<file path="src/rtl/hazard_pkg.sv">
// Shared types for the hazard sequencer: controller states, opcodes, forward selects.
// Used by pipeline_hazard_ctrl and fwd_unit.
package hazard_pkg;

    typedef enum logic [2:0] {
        ST_RUN,
        ST_LD_STALL,
        ST_MEM_WAIT,
        ST_DRAIN,
        ST_HALTED
    } ctrl_state_e;

    localparam logic [3:0] OP_NOP  = 4'h0;
    localparam logic [3:0] OP_LOAD = 4'h4;
    localparam logic [3:0] OP_HALT = 4'hF;

    typedef enum logic [1:0] {
        FWD_RF    = 2'd0,
        FWD_EXMEM = 2'd1,
        FWD_MEMWB = 2'd2
    } fwd_sel_e;

    // The younger producer (EX) holds the newest value, so it wins.
    function automatic fwd_sel_e fwd_pick(input logic ex_hit, input logic mem_hit);
        if (ex_hit) begin
            return FWD_EXMEM;
        end
        if (mem_hit) begin
            return FWD_MEMWB;
        end
        return FWD_RF;
    endfunction

endpackage

</file>
<file path="src/rtl/fwd_unit.sv">
// Source-operand compare against the EX and MEM producers.
// Pure combinational: forward selects plus aggregate hit flags.
module fwd_unit
    import hazard_pkg::*;
(
    input  logic [2:0] i_reg1,
    input  logic [2:0] i_reg2,
    input  logic       i_use1,
    input  logic       i_use2,
    input  logic [2:0] i_ex_dest,
    input  logic       i_ex_wr,
    input  logic [2:0] i_mem_dest,
    input  logic       i_mem_wr,
    output fwd_sel_e   o_fwd_a,
    output fwd_sel_e   o_fwd_b,
    output logic       o_ex_hit,
    output logic       o_mem_hit
);

    logic w_ex_a;
    logic w_ex_b;
    logic w_mem_a;
    logic w_mem_b;

    assign w_ex_a  = i_ex_wr  & (i_ex_dest  == i_reg1) & i_use1;
    assign w_ex_b  = i_ex_wr  & (i_ex_dest  == i_reg2) & i_use2;
    assign w_mem_a = i_mem_wr & (i_mem_dest == i_reg1) & i_use1;
    assign w_mem_b = i_mem_wr & (i_mem_dest == i_reg2) & i_use2;

    assign o_fwd_a   = fwd_pick(w_ex_a, w_mem_a);
    assign o_fwd_b   = fwd_pick(w_ex_b, w_mem_b);
    assign o_ex_hit  = w_ex_a | w_ex_b;
    assign o_mem_hit = w_mem_a | w_mem_b;

endmodule

</file>
<file path="src/rtl/pipeline_hazard_ctrl.sv">
// Stall/flush/forward/halt sequencer for the 4-stage register chain of the 8-bit core.
// Macro FORWARDING_EN enables operand bypassing; without it every RAW hazard stalls.
module pipeline_hazard_ctrl
    import hazard_pkg::*;
#(
    parameter int DRAIN_CYC = 3,
    parameter int CNT_W     = 16
) (
    input  logic             clk,
    input  logic             reset,
    input  logic [2:0]       id_reg1,
    input  logic [2:0]       id_reg2,
    input  logic             id_use1,
    input  logic             id_use2,
    input  logic             id_is_halt,
    input  logic [3:0]       ex_opcode,
    input  logic [2:0]       ex_dest,
    input  logic             ex_writeReg,
    input  logic [2:0]       mem_dest,
    input  logic             mem_writeReg,
    input  logic [2:0]       wb_dest,
    input  logic             wb_writeReg,
    input  logic             branch_taken,
    input  logic             mem_busy,
    input  logic             resume,
    output logic             pc_en,
    output logic             ifid_en,
    output logic             idex_en,
    output logic             exmem_en,
    output logic             memwb_en,
    output logic             ifid_flush,
    output logic             idex_flush,
    output logic [1:0]       fwd_a_sel,
    output logic [1:0]       fwd_b_sel,
    output logic             halted,
    output logic [CNT_W-1:0] stall_cycles
);

    localparam int DW = (DRAIN_CYC < 2) ? 1 : $clog2(DRAIN_CYC + 1);

    ctrl_state_e      r_state;
    ctrl_state_e      r_saved;
    logic [DW-1:0]    r_drain;
    logic [CNT_W-1:0] r_stall;

    ctrl_state_e w_eff;
    fwd_sel_e    w_fwd_a;
    fwd_sel_e    w_fwd_b;
    logic        w_ex_hit;
    logic        w_mem_hit;
    logic        w_halt_st;
    logic        w_data_stall;
    logic        w_drain_go;
    logic        w_unused_sink;

    fwd_unit u_fwd (
        .i_reg1     (id_reg1),
        .i_reg2     (id_reg2),
        .i_use1     (id_use1),
        .i_use2     (id_use2),
        .i_ex_dest  (ex_dest),
        .i_ex_wr    (ex_writeReg),
        .i_mem_dest (mem_dest),
        .i_mem_wr   (mem_writeReg),
        .o_fwd_a    (w_fwd_a),
        .o_fwd_b    (w_fwd_b),
        .o_ex_hit   (w_ex_hit),
        .o_mem_hit  (w_mem_hit)
    );

    // A memory wait is transparent: once it clears, act as the interrupted state.
    assign w_eff      = (r_state == ST_MEM_WAIT) ? r_saved : r_state;
    assign w_halt_st  = (r_state == ST_HALTED);
    assign w_drain_go = (w_eff == ST_DRAIN) | id_is_halt;

`ifdef FORWARDING_EN
    localparam ctrl_state_e STALL_NEXT = ST_LD_STALL;
    assign w_data_stall  = (w_eff == ST_RUN) & w_ex_hit & (ex_opcode == OP_LOAD);
    assign fwd_a_sel     = reset ? 2'b00 : 2'(w_fwd_a);
    assign fwd_b_sel     = reset ? 2'b00 : 2'(w_fwd_b);
    assign w_unused_sink = ^{wb_dest, wb_writeReg, w_mem_hit};
`else
    localparam ctrl_state_e STALL_NEXT = ST_RUN;
    assign w_data_stall  = (w_eff == ST_RUN) & (w_ex_hit | w_mem_hit);
    assign fwd_a_sel     = 2'b00;
    assign fwd_b_sel     = 2'b00;
    assign w_unused_sink = ^{wb_dest, wb_writeReg, ex_opcode, w_fwd_a, w_fwd_b};
`endif

    assign halted       = ~reset & w_halt_st;
    assign stall_cycles = reset ? '0 : r_stall;

    always_comb begin
        pc_en      = 1'b1;
        ifid_en    = 1'b1;
        idex_en    = 1'b1;
        exmem_en   = 1'b1;
        memwb_en   = 1'b1;
        ifid_flush = 1'b0;
        idex_flush = 1'b0;
        if (reset) begin
            pc_en      = 1'b0;
            ifid_en    = 1'b0;
            idex_en    = 1'b0;
            exmem_en   = 1'b0;
            memwb_en   = 1'b0;
            ifid_flush = 1'b1;
            idex_flush = 1'b1;
        end else if (w_halt_st | mem_busy) begin
            pc_en    = 1'b0;
            ifid_en  = 1'b0;
            idex_en  = 1'b0;
            exmem_en = 1'b0;
            memwb_en = 1'b0;
        end else if (branch_taken) begin
            ifid_flush = 1'b1;
            idex_flush = 1'b1;
        end else if (w_data_stall) begin
            pc_en      = 1'b0;
            ifid_en    = 1'b0;
            idex_flush = 1'b1;
        end else if (w_drain_go) begin
            pc_en      = 1'b0;
            ifid_flush = 1'b1;
        end
    end

    always_ff @(posedge clk) begin
        if (reset) begin
            r_state <= ST_RUN;
            r_saved <= ST_RUN;
            r_drain <= '0;
            r_stall <= '0;
        end else begin
            if (!pc_en && !w_halt_st && (r_stall != {CNT_W{1'b1}})) begin
                r_stall <= r_stall + CNT_W'(1);
            end
            if (w_halt_st) begin
                if (resume) begin
                    r_state <= ST_RUN;
                end
            end else if (mem_busy) begin
                r_state <= ST_MEM_WAIT;
                r_saved <= w_eff;
            end else if (branch_taken) begin
                r_state <= ST_RUN;
                r_drain <= '0;
            end else if (w_data_stall) begin
                r_state <= STALL_NEXT;
            end else if (w_eff == ST_DRAIN) begin
                if (r_drain <= DW'(1)) begin
                    r_state <= ST_HALTED;
                    r_drain <= '0;
                end else begin
                    r_state <= ST_DRAIN;
                    r_drain <= r_drain - DW'(1);
                end
            end else if (id_is_halt) begin
                r_state <= ST_DRAIN;
                r_drain <= DW'(DRAIN_CYC);
            end else begin
                r_state <= ST_RUN;
            end
        end
    end

endmodule

</file>
<file path="config.mk">
export PLATFORM = asap7
export DESIGN_NAME = pipeline_hazard_ctrl
export DESIGN_NICKNAME = d
export VERILOG_FILES = /design/src/rtl/hazard_pkg.sv /design/src/rtl/fwd_unit.sv /design/src/rtl/pipeline_hazard_ctrl.sv
export SDC_FILE = /design/constraint.sdc
export NUM_CORES = 1
export LEC_CHECK = 0
export BUFFER_PORTS_ARGS = -buffer_cell BUFx2_ASAP7_75t_R
export CORE_ASPECT_RATIO = 1.2
export CORE_UTILIZATION = 50
export CORNER = WC
export DETAILED_ROUTE_END_ITERATION = 8
export PLACE_DENSITY = 0.81
export SYNTH_ARGS = -nofsm -noshare
export SYNTH_HDL_FRONTEND = slang
export SYNTH_SLANG_ARGS = --single-unit
</file>
<file path="constraint.sdc">
# times in ps, capacitances in fF
create_clock -name clk -period 1185 [get_ports clk]
set_input_delay 237 -clock clk [delete_from_list [all_inputs] [get_ports clk]]
set_output_delay 237 -clock clk [all_outputs]
set_load 5 [all_outputs]
</file>
Word level (Yosys, flattened, before mapping)
Cells that the tools add are included.
{ "word_totals": {"regBits": 24, "in_bits": 30, "output_inout_bits": 28, "word_cells": 78} }
{ "classes": {"add_sub_neg": 2, "magnitude_cmp": 1, "eq_ne": 10, "mux": 35, "n_bitwise": 18, "reduce_logical": 8} }
{ "op_table": {"columns": ["operator", "n"], "rows": [
  ["$mux W3", 8],
  ["$mux W1", 20],
  ["$add A16 B1 Y16 const B", 1],
  ["$mux W16", 1],
  ["$ne A16 B16 Y1 const B", 1],
  ["$eq A3 B3 Y1", 4],
  ["$mux W2", 6],
  ["$and A1 B1 Y1", 10],
  ["$eq A3 B2 Y1 const B", 2],
  ["$or A1 B1 Y1", 5],
  ["$ne A2 B2 Y1 const B", 2],
  ["$reduce_and A4 Y1", 1],
  ["$eq A3 B3 Y1 const B", 1],
  ["$logic_not A3 Y1", 1],
  ["$not A1 Y1", 3],
  ["$reduce_bool A3 Y1", 1],
  ["$le A2 B1 Y1 const B", 1],
  ["$logic_and A1 B1 Y1", 2],
  ["$logic_not A1 Y1", 2],
  ["$reduce_and A2 Y1", 1],
  ["$sub A2 B1 Y2 const B", 1]
]} }

Depth between registers and ports, before layout
Gate-level depths: netlist (run 1).
{ "logic_depth": {"depth_word": 13, "depth_mapped": 9, "depth_no_buf": 7} }

Cells and area by module
From an unflattened synthesis (run 1), not the netlist that was laid out.
{ "unflattened": {"cells_unflattened": 208, "area_unflattened_um2": 25.632} }
{ "by_module_without_submodules": {"columns": ["module", "instances", "cells_each", "area_each_um2"], "rows": [
  ["pipeline_hazard_ctrl", 1, 182, 22.512],
  ["fwd_unit", 1, 26, 3.120]
]} }

Least setup slack after synthesis (run 1)
Ideal clock, no wire load.
{ "synth_path": {"path_type": "input to output", "from": "input port id_reg1[1]", "to": "output port ifid_flush", "arrival_time_ps": 480.3, "t_required_ps": 948.0, "setup_slack_ps": 467.7, "cell_stages": 7, "cell_sequence": "XNOR2x2 -> AND4x1 -> OA21x2 -> OR3x1 -> NAND2x1 -> AOI21x1 -> INVx1"} }
{ "synth_between": {"elab_chain_len": 10, "elab_cells_between_ends": 14, "cone_classes": "eq/ne (2); mux (4); bitwise (8)"} }
{ "synth_lines": {"columns": ["element", "line", "text"], "rows": [
  ["start, declared", "pipeline_hazard_ctrl.sv:11", "input logic [2:0] id_reg1,"],
  ["$eq A3 B3 Y1, on equally long branches", "fwd_unit.sv:25, fwd_unit.sv:27", null],
  ["$and A1 B1 Y1, on equally long branches (2 in a row)", "fwd_unit.sv:25, fwd_unit.sv:27", null],
  ["$or A1 B1 Y1, on equally long branches", "fwd_unit.sv:32, fwd_unit.sv:33", null],
  ["$or A1 B1 Y1 (*)", "pipeline_hazard_ctrl.sv:84", "assign w_data_stall = (w_eff == ST_RUN) & (w_ex_hit | w_mem_hit);"],
  ["$and A1 B1 Y1 (*)", "pipeline_hazard_ctrl.sv:84", null],
  ["$mux W1 (*)", "pipeline_hazard_ctrl.sv:118", "end else if (w_data_stall) begin"],
  ["$mux W1 (*)", "pipeline_hazard_ctrl.sv:115", "end else if (branch_taken) begin"],
  ["$mux W1 (*)", "pipeline_hazard_ctrl.sv:109", "end else if (w_halt_st | mem_busy) begin"],
  ["$mux W1 (*)", "pipeline_hazard_ctrl.sv:101", "if (reset) begin"],
  ["end, declared", "pipeline_hazard_ctrl.sv:31", "output logic ifid_flush,"]
]} }
Mark *: on every way between the ends. The rest lies on a longest branch, timed or not.

Worst setup path after layout (run 1)
{ "layout_path": {"from": "input port reset", "to": "output port halted"} }
{ "layout_between": {"elab_chain_len": 2} }
{ "layout_lines": {"columns": ["element", "line", "text"], "rows": [
  ["start, declared", "pipeline_hazard_ctrl.sv:10", "input logic reset,"],
  ["$not A1 Y1", "pipeline_hazard_ctrl.sv:90", "assign halted = ~reset & w_halt_st;"],
  ["$and A1 B1 Y1", "pipeline_hazard_ctrl.sv:90", null],
  ["end, declared", "pipeline_hazard_ctrl.sv:35", "output logic halted,"]
]} }
Every way passes these cells.

==> results_dict.tcl, run 1 <==
set metrics [dict create \
    status "finished clean" \
    hp-class "reg -> reg" \
    avgSynthCellArea_sq_um 0.124 \
    io_buffers 45 \
    clock_power_share_pct 22.8 \
    grtUsageTotal_pct 6.55 \
    dieWidth_microns 8.55 \
    vias 1768 \
    drtIter0Drc 21 \
    synth.distinct_cells 39 \
    gp_congestion 0.502 \
    fin_util_pct 59.7 \
    worstSetupStartpoint "reset" \
    yosys-top-cells-area "DFFHQNx1 (27%), XNOR2x2 (9.3%), NOR2x1 (8.2%), AO21x1 (5.4%), BUFx2 (4.0%)" \
    holdWs_ps 91.7 \
    seq_area_frac_synth_pct 27.2 \
    place_ws_ps 370 \
    nFillCells 280 \
    slew_headroom_pct 25.9 \
    dieArea_sq_um 84.3 \
    regArea_sq_um 7.00 \
    dieHeight_microns 9.86 \
    synthArstFlopShare_pct 0 \
    clock.fmax_mhz 1230 \
    reg2reg_from "r_stall[0]$_SDFFE_PP0P_" \
    period_share_pct 68.7 \
    rows 28 \
    critPathSlowestCell "INVx1" \
    setup_ws_ps 371 \
    stdcell_count 295 \
    r2r_cells 7 \
    postCtsSetupBuffers 0 \
    dp_hpwl_microns 363 \
    cts-root-buf "BUFx2" \
    cts_buffers 3 \
    multiInputGateArea_sq_um 15.9 \
    totalWireLength_microns 443 \
    clk_path_buf_depth 2 \
    drc_errors 0 \
    p_leak_nw 347 \
    syn_to_final_growth_pct 13.6 \
    setup_viol 0 \
    cp_slowest_stage_delay_ps 113 \
    path_cells "BUFx2 > INVx1 > AND2x2 > BUFx2" \
    skew_ps 7.03 \
    ctsHoldBuffers 0 \
    power-per-cell-area_mw_per_mm2 1350 \
    placed_cells 291 \
    cts_tree "built" \
    p_sw_uw 11.8 \
    grt_pass1_wl_microns 750 \
    vdd_drop_max_v 0.000513 \
    htreeDepth 1 \
    clkTransAtPathRegs_ps 65 \
    synth_top_area_share_pct 27.2 \
    clock_latency_ps 73 \
    ys_seq_elements 24 \
    io_pins 58 \
    cp.arrival_ps 577 \
    nets 270 \
    cp_common_cell "BUFx2" \
    layout-drive-gt1-share_pct 41.8 \
    wl_per_cell_microns 1.50 \
    synth_common_cells "DFFHQNx1 (24), NOR2x1 (24), INVx1 (21), AO21x1 (16), XNOR2x2 (15)" \
    power.internal_uw 27.4 \
    first_global_vias 1798 \
    drt_pass1_iterations 4 \
    combPwrFrac_pct 25.6 \
    cts_resized 0 \
    placed_area_sq_um 28.9 \
    vias_per_cell 5.99 \
    synthCells 208 \
    critPathLaunchType "primary input" \
    path_class "in -> out" \
    finalPower_uw 39.6 \
    worst-r2r-setup-slack_ps 594 \
    hold_viol 0 \
    r2r-end "r_stall[12]$_SDFFE_PP0P_" \
    core_area_sq_um 49.0 \
    critPathCapture "halted" \
    fin_area_sq_um 29.3 \
    cp-end-kind "output pin" \
    start_util_pct 52.6 \
    tightest_slew_ps 237 \
    seq_power_share_pct 51.6 \
    fin_tns_setup_ps 0 \
    clkSinkCount 24 \
    grt_max_degree 31 \
    post-synth-top-area-cell "DFFHQNx1" \
    fin_crit_ps 814 \
    worstPathRequired_ps 948 \
    swShare_pct 29.9 \
    synth_area_sq_um 25.7 \
    grt_overflow 0 \
    rsz0062_at_grt "false" \
    cp_max_fo 30 \
    synthFlopType "DFFHQNx1" \
    yosysWarnings 1 \
    maxSlewViolCount 0 \
    n_antenna_cell 0 \
    ant_nets 0 \
    drv_cap 0 \
]
worst min path at each step:
stage	startpoint	endpoint	slack, ps	depth (start not counted)
2_1_floorplan	r_stall[4]$_SDFFE_PP0P_	r_stall[4]$_SDFFE_PP0P_	89	1
3_3_place_gp	r_stall[4]$_SDFFE_PP0P_	r_stall[4]$_SDFFE_PP0P_	93	1
3_5_place_dp	r_stall[4]$_SDFFE_PP0P_	r_stall[4]$_SDFFE_PP0P_	93	1
4_1_cts	r_stall[4]$_SDFFE_PP0P_	r_stall[4]$_SDFFE_PP0P_	93	1
5_1_grt	r_stall[4]$_SDFFE_PP0P_	r_stall[4]$_SDFFE_PP0P_	94	1
6_report	r_stall[4]$_SDFFE_PP0P_	r_stall[4]$_SDFFE_PP0P_	92	1
worst max-delay path: cells and delay by family:
| kind | cells | cell delay, ps |
|---|---|---|
| buffers and inverters | 3 | 268 |
| AND/OR/NAND/NOR | 1 | 65 |
power by group through the flow:
stage	Sequential, mW	Clock (mW)	Combinational, mW
detailed placement	0.0212	0	0.0102
global placement	0.0212	0	0.0101
global route	0.0205	0.00949	0.0106
finish	0.0204	0.00904	0.0101
floorplan	0.0210	0	0.00860
CTS	0.0204	0.00912	0.0102
logic make-up (layout without fill, tap and decap cells):
family / after synthesis / count (layout) / share of synthesized area, %
DFF: 24 / 24 / 27.2
and+or+nand+nor: 74 / 74 / 27.0
xor gates and xnor gates: 16 / 16 / 9.97
other: 1 / 4 / 0.170
AOI/OAI and AO/OA: 50 / 50 / 24.7
buffers and inverters: 43 / 71 / 11.0
layer usage:
metal	track usage, %	share of wire (%)	wire length [microns]	vias up
M2	13.3	39	172	905
M3	14.4	51	224	78
M4	2.19	7.4	33	22
M6	0	0	0	0
M1	-	-	-	763
M5	1.51	2.7	12	0
M7	0	0	0	-
cell usage in the layout, fill, tap and decap left out, drive strengths merged:
| master | count |
|---|---|
| BUF | 49 |
| NOR2 | 24 |
| DFFHQN | 24 |
| INV | 22 |
| AO21 | 16 |
| XNOR2 | 15 |
| OR3 | 11 |
| NAND2 | 9 |
| AND4 | 8 |
| AND2 | 7 |
| OA21 | 7 |
| AND3 | 6 |
| OR4 | 4 |
| TIELO | 4 |
| AO31 | 3 |
| OAI21 | 3 |
| AOI21 | 3 |
| AOI221 | 3 |
| AO32 | 3 |
| AOI211 | 3 |
| OR2 | 3 |
| OA222 | 2 |
| AO22 | 2 |
| OA211 | 2 |
| OR5 | 1 |
| NOR3 | 1 |
| OA22 | 1 |
| XOR2 | 1 |
| AOI22 | 1 |
| OA31 | 1 |
flip-flops by register name, summed over array words and instances (netlist names):
name     count
r_drain      2
r_state      3
r_stall     16
r_saved      3
area by class of cell:
class | instances | share of cell area, %
multi-input cells | 140 | 54.2
flip-flops and latches | 24 | 23.9
repair buffers | 45 | 11.2
well taps | 56 | 5.58
inverters | 22 | 3.34
clock buffers | 4 | 1.15
tie cells | 4 | 0.598
Note: power is estimated with default switching activity, not from simulation.
==> run 2: changes to the inputs <==
--- a/config.mk
+++ b/config.mk
@@ -5,9 +5,10 @@
 export SDC_FILE = /design/constraint.sdc
 export NUM_CORES = 1
 export LEC_CHECK = 0
+export ABC_AREA = 1
 export BUFFER_PORTS_ARGS = -buffer_cell BUFx2_ASAP7_75t_R
 export CORE_ASPECT_RATIO = 1.2
-export CORE_UTILIZATION = 50
+export CORE_UTILIZATION = 49
 export CORNER = WC
 export DETAILED_ROUTE_END_ITERATION = 8
 export PLACE_DENSITY = 0.81
==> constraint.sdc (replaced) <==
# times in ps, capacitances in fF
create_clock -name clk -period 740 [get_ports clk]
set_input_delay 148 -clock clk [delete_from_list [all_inputs] [get_ports clk]]
set_output_delay 148 -clock clk [all_outputs]
set_load 5 [all_outputs]
==> run 2 against run 1 <==
Net effect:
- clock skew rose by 0.25 ps
- first-iteration DRC count rose by 100%
- die area rose by 13%
- via count rose by 9.4%
- cell area rose by 15%
- combinational power rose by 72%
- sequential share of layout area fell by 3.1 points
- non-clock buffer count rose by 3
- utilization fell by 2.5 points
- synthesized area rose by 14%
- critical path depth rose by 6
==> results_dict.tcl, run 2 <==
set metrics [dict create \
    post-synth-top-area-cell "DFFHQNx1" \
    grt_max_degree 28 \
    cts_resized 0 \
    gp_congestion 0.534 \
    avgSynthCellArea_sq_um 0.120 \
    seq_area_frac_synth_pct 23.8 \
    r2r-end "r_stall[7]$_SDFFE_PP0P_" \
    totalWireLength_microns 445 \
    wl_m4_microns 50 \
    postCtsSetupBuffers 0 \
    power-per-cell-area_mw_per_mm2 1840 \
    top_register "r_stall" \
    htreeDepth 1 \
    drt_pass1_iterations 2 \
    critPathLaunchType "register" \
    layout_commonest_cell "BUFx2" \
    core_area_sq_um 58.8 \
    drc_errors 0 \
    dieArea_sq_um 95.0 \
    grt_pass1_wl_microns 777 \
    finalPower_uw 62.0 \
    hold_viol 0 \
    ctsHoldBuffers 0 \
    syn_to_final_growth_pct 14.4 \
    clkSinkCount 24 \
    setup_viol 0 \
    largest_reg_flops 16 \
    first_global_vias 1933 \
    wl_per_cell_microns 1.29 \
    hold_end "r_saved[2]$_SDFFE_PP0P_" \
    stdcell_count 344 \
    holdWs_ps 75.8 \
    status "finished clean" \
    synth_common_cells "INVx1 (33), NOR2x1 (29), AOI21x1 (28), DFFHQNx1 (24), NAND2x1 (23)" \
    cp_max_fo 4 \
    n_antenna_cell 0 \
    hold-path-cell-count 1 \
    tightest_slew_ps 209 \
    vias_per_cell 5.63 \
    start_util_pct 50.0 \
    synthFlopType "DFFHQNx1" \
    period_share_pct 88.2 \
    placed_cells 341 \
    drv_cap 0 \
    grtUsageTotal_pct 6.25 \
    ant_nets 0 \
    yosysWarnings 1 \
    dieHeight_microns 10.5 \
    io_pins 58 \
    rows 31 \
    rsz0062_at_grt "false" \
    clkTransAtPathRegs_ps 61 \
    synth.distinct_cells 30 \
    synth_area_sq_um 29.4 \
    layout-drive-gt1-share_pct 32.3 \
    cp-end-kind "output pin" \
    clock.fmax_mhz 1530 \
    maxSlewViolCount 0 \
    skew_ps 7.28 \
    grt_overflow 0 \
    wl_m2_microns 151 \
    reg2reg_from "r_state[0]$_SDFFE_PP0P_" \
    clock_latency_ps 73 \
    top_regs "r_stall: 16 flops, r_saved: 3 flops, r_state: 3 flops" \
    synth.most_common_cell "INVx1" \
    p_leak_nw 393 \
    final_cell_mix "BUFx2 (49), INVx1 (33), NOR2x1 (29)" \
    m3_length_microns 227 \
    worstPathRequired_ps 592 \
    dp_hpwl_microns 380 \
    hp-class "reg -> reg" \
    slew_headroom_pct 34.7 \
    fin_tns_setup_ps 0 \
    ys_seq_elements 24 \
    cts_buffers 3 \
    path_class "reg -> out" \
    synthCells 244 \
    vias 1935 \
    r2r_cells 11 \
    dieWidth_microns 9.07 \
    cp.arrival_ps 505 \
    drtIter0Drc 42 \
    io_buffers 45 \
    nets 314 \
    nFillCells 313 \
    fin_crit_ps 653 \
    worst-r2r-setup-slack_ps 175 \
    yosys-top-cells-area "DFFHQNx1 (24%), AOI21x1 (11%), NAND3x1 (9.3%), NOR2x1 (8.6%), NAND2x1 (6.9%)" \
    hp-start "r_saved[2]$_SDFFE_PP0P_" \
    cts-root-buf "BUFx2" \
    vdd_drop_max_v 0.000647 \
    synth_top_area_share_pct 23.8 \
    synthArstFlopShare_pct 0 \
    clk_path_buf_depth 2 \
    cts_tree "built" \
]
-- run 2: cell families after synthesis --
logic type / Yosys count / share of synthesized area, %
simple gates: 92 / 34.8
buf+inv: 51 / 10.2
other cells: 1 / 0.149
flops: 24 / 23.8
xor+xnor: 18 / 9.83
compound gates: 58 / 21.2
-- run 2: cell type report --
| type | count | area (sq um) | share of cell area [%] |
|---|---|---|---|
| clock buffers | 3 | 0.219 | 0.651 |
| inverters | 35 | 1.56 | 4.64 |
| multi-input cells | 168 | 19.3 | 57.5 |
| flip-flops and latches | 24 | 7.00 | 20.8 |
| well taps | 62 | 1.81 | 5.38 |
| tie cells | 4 | 0.175 | 0.521 |
| repair buffers | 48 | 3.53 | 10.5 |
-- run 2: per-layer routing --
| metal | part of all wire (%) | up-vias | track usage, % |
|---|---|---|---|
| M7 | 0 | - | 0 |
| M6 | 0 | 0 | 0 |
| M5 | 3.6 | 0 | 2.01 |
| M4 | 11 | 23 | 3.49 |
| M3 | 51 | 81 | 13.1 |
| M2 | 34 | 992 | 11.8 |
| M1 | - | 839 | - |
-- run 2: worst max-delay path: stages, from the launching register on --
cell,delay [ps]
DFFHQNx1,108
AND2x2,44
NAND2x1,17
NAND2x1,30
INVx1,19
AND3x1,52
OR2x2,43
NAND2x1,26
NAND2x2,28
INVx2,20
BUFx2,44
-- run 2: worst max path at each step --
stage / startpoint / endpoint / slack [ps] / cells after the start
floorplan: reset / pc_en / 146 / 7
global placement: ex_dest[2] / ifid_flush / 136 / 10
detailed placement: ex_dest[2] / ifid_flush / 136 / 10
CTS: r_state[0]$_SDFFE_PP0P_ / pc_en / 86 / 10
global route: r_state[0]$_SDFFE_PP0P_ / pc_en / 67 / 10
finish: r_state[0]$_SDFFE_PP0P_ / pc_en / 87 / 10
-- run 2: stage by stage --
step	setup slack, ps	util (%)	instance area [sq um]
floorplan	146	-	29.5
global route	67.3	57.2	33.6
CTS	85.5	57.2	33.6
detailed placement	136	56.8	33.4
finish	87.0	57.2	33.6
global placement	136	56.8	33.4
-- run 2: report_power, final --
group / switching, mW / internal (mW) / leakage [nW] / total, mW
clock network: 0.00891 / 0.00330 / 2.83 / 0.0122
logic: 0.0101 / 0.00697 / 328 / 0.0174
registers: 0.00108 / 0.0312 / 62.6 / 0.0323
==> run 3: changes to the inputs <==
--- a/config.mk
+++ b/config.mk
@@ -8,10 +8,10 @@
 export ABC_AREA = 1
 export BUFFER_PORTS_ARGS = -buffer_cell BUFx2_ASAP7_75t_R
 export CORE_ASPECT_RATIO = 1.2
-export CORE_UTILIZATION = 49
+export CORE_UTILIZATION = 50
 export CORNER = WC
 export DETAILED_ROUTE_END_ITERATION = 8
-export PLACE_DENSITY = 0.81
+export PLACE_DENSITY = 0.79
 export SYNTH_ARGS = -nofsm -noshare
 export SYNTH_HDL_FRONTEND = slang
 export SYNTH_SLANG_ARGS = --single-unit
==> constraint.sdc (replaced) <==
# times in ps, capacitances in fF
create_clock -name clk -period 625 [get_ports clk]
set_input_delay 125 -clock clk [delete_from_list [all_inputs] [get_ports clk]]
set_output_delay 125 -clock clk [all_outputs]
set_load 5 [all_outputs]
==> run 3 against run 2 <==
Net effect:
- register-to-register slack worse by 65 ps
- worst setup slack worse by 69 ps
- global-route usage hardly changed
- final cell count is 0.29% lower
- sequential power is 19% higher
- sequential cell count stayed put
- largest cell class unchanged
- highest routed layer unchanged
==> results_dict.tcl, run 3 (same netlist as run 2, synthesis figures left out) <==
set metrics [dict create \
    grtUsageTotal_pct 6.25 \
    hp-class "in -> reg" \
    fin_tns_setup_ps 0 \
    power-per-cell-area_mw_per_mm2 2190 \
    tightest_slew_ps 190 \
    placed_area_sq_um 33.4 \
    dieArea_sq_um 93.5 \
    p_leak_nw 399 \
    io_pins 58 \
    clock.fmax_mhz 1650 \
    rows 30 \
    dp_hpwl_microns 369 \
    grt_max_degree 34 \
    largest_reg_flops 16 \
    clock_power_share_pct 20.0 \
    final_cell_mix "BUFx2 (46), INVx1 (33), NOR2x1 (29)" \
    clock_latency_ps 73 \
    status "finished clean" \
    setup_viol 0 \
    drv_cap 0 \
    dieHeight_microns 10.4 \
    grt_overflow 0 \
    hold-path-cell-count 3 \
    htreeDepth 1 \
    dieWidth_microns 9.00 \
    period_share_pct 97.1 \
    seq_power_share_pct 51.8 \
    syn_to_final_growth_pct 14.8 \
    vias_per_cell 5.80 \
    critPathLaunchType "register" \
    combPwrFrac_pct 28.2 \
    cp-end-kind "output pin" \
    clkTransAtPathRegs_ps 64 \
    core_area_sq_um 56.4 \
    top_regs "r_stall: 16 flops, r_saved: 3 flops, r_state: 3 flops" \
    drt_pass1_iterations 3 \
    wl_per_cell_microns 1.34 \
    worstPathRequired_ps 500 \
    vias 1989 \
    first_global_vias 2008 \
    cts-root-buf "BUFx2" \
    power.internal_uw 49.3 \
    drtIter0Drc 62 \
    ant_nets 0 \
    totalWireLength_microns 459 \
    p_sw_uw 24.2 \
    cts_tree "built" \
    gp_congestion 0.526 \
    start_util_pct 52.0 \
    rsz0062_at_grt "false" \
    place_ws_ps 65.3 \
    cp_max_fo 4 \
    fin_crit_ps 607 \
    cp.arrival_ps 482 \
    maxSlewViolCount 0 \
    hold_viol 0 \
    setup_ws_ps 18.0 \
    cts_buffers 3 \
    drc_errors 0 \
    nets 315 \
    skew_ps 6.24 \
    clk_path_buf_depth 2 \
    n_antenna_cell 0 \
    slew_headroom_pct 40.7 \
    grt_pass1_wl_microns 795 \
    swShare_pct 32.8 \
    holdWs_ps 75.0 \
    fin_area_sq_um 33.7 \
    layout_commonest_cell "BUFx2" \
    r2r_cells 11 \
    layout-drive-gt1-share_pct 32.9 \
    clkSinkCount 24 \
    top_register "r_stall" \
    io_buffers 45 \
    path_class "reg -> out" \
    vdd_drop_max_v 0.000642 \
]
## run 3: cell count changes in the layout (fill, tap and decap cells not counted), sizes merged
cell / previous run / this run
BUF: 51 / 52
## run 3: cell type report
cell class	instances	area, sq um
clock buffer	3	0.219
fill	320	22.7
inverter	35	1.56
multi-input combinational	168	19.3
sequential	24	7.00
tap	60	1.75
tie	4	0.175
timing repair buffer	49	3.69
## run 3: metrics by stage
stage	util (%)	power, mW	instances
2_1_floorplan	-	0.0568	247
3_3_place_gp	59.1	0.0603	339
3_5_place_dp	59.1	0.0605	339
4_1_cts	59.7	0.0739	343
5_1_grt	59.8	0.0760	343
6_report	59.8	0.0739	343
## run 3: worst paths after layout
path | slack (ps) | from | to
worst max register to register | 110 | r_state[0]$_SDFFE_PP0P_ | r_stall[1]$_SDFFE_PP0P_
worst min register to register | 80 | r_drain[1]$_SDFFE_PP0P_ | r_drain[1]$_SDFFE_PP0P_
worst min-delay path | 75 | resume | r_state[2]$_SDFFE_PP0P_
worst max-delay path | 18 | r_state[0]$_SDFFE_PP0P_ | pc_en
## run 3: layer usage
layer,vias up,routed length (microns),GRT usage (%)
M7,-,0,0
M5,0,18,2.13
M4,24,39,2.57
M3,78,234,13.1
M6,0,0,0
M1,841,-,-
M2,1046,167,12.6
## run 3: power groups by stage
stage	registers (mW)	clock network [mW]	logic, mW
floorplan	0.0397	0	0.0171
global placement	0.0398	0	0.0205
detailed placement	0.0398	0	0.0207
CTS	0.0383	0.0148	0.0208
global route	0.0384	0.0158	0.0218
finish	0.0383	0.0148	0.0209
## run 3: critical path, stage by stage (launching register included)
cell	delay, ps
DFFHQNx1	96
AND2x2	39
NAND2x1	17
NAND2x1	30
INVx1	19
AND3x2	52
OR2x2	40
NAND2x1	26
NAND2x2	28
INVx2	20
BUFx3	38
## run 3: repair_timing
action / CTS / global route
pin swaps: 0 / 1
gates resized for setup: 0 / 3
setup endpoints to repair: 2 / 2
hold buffers: 0 / 0
setup buffers: 1 / 0
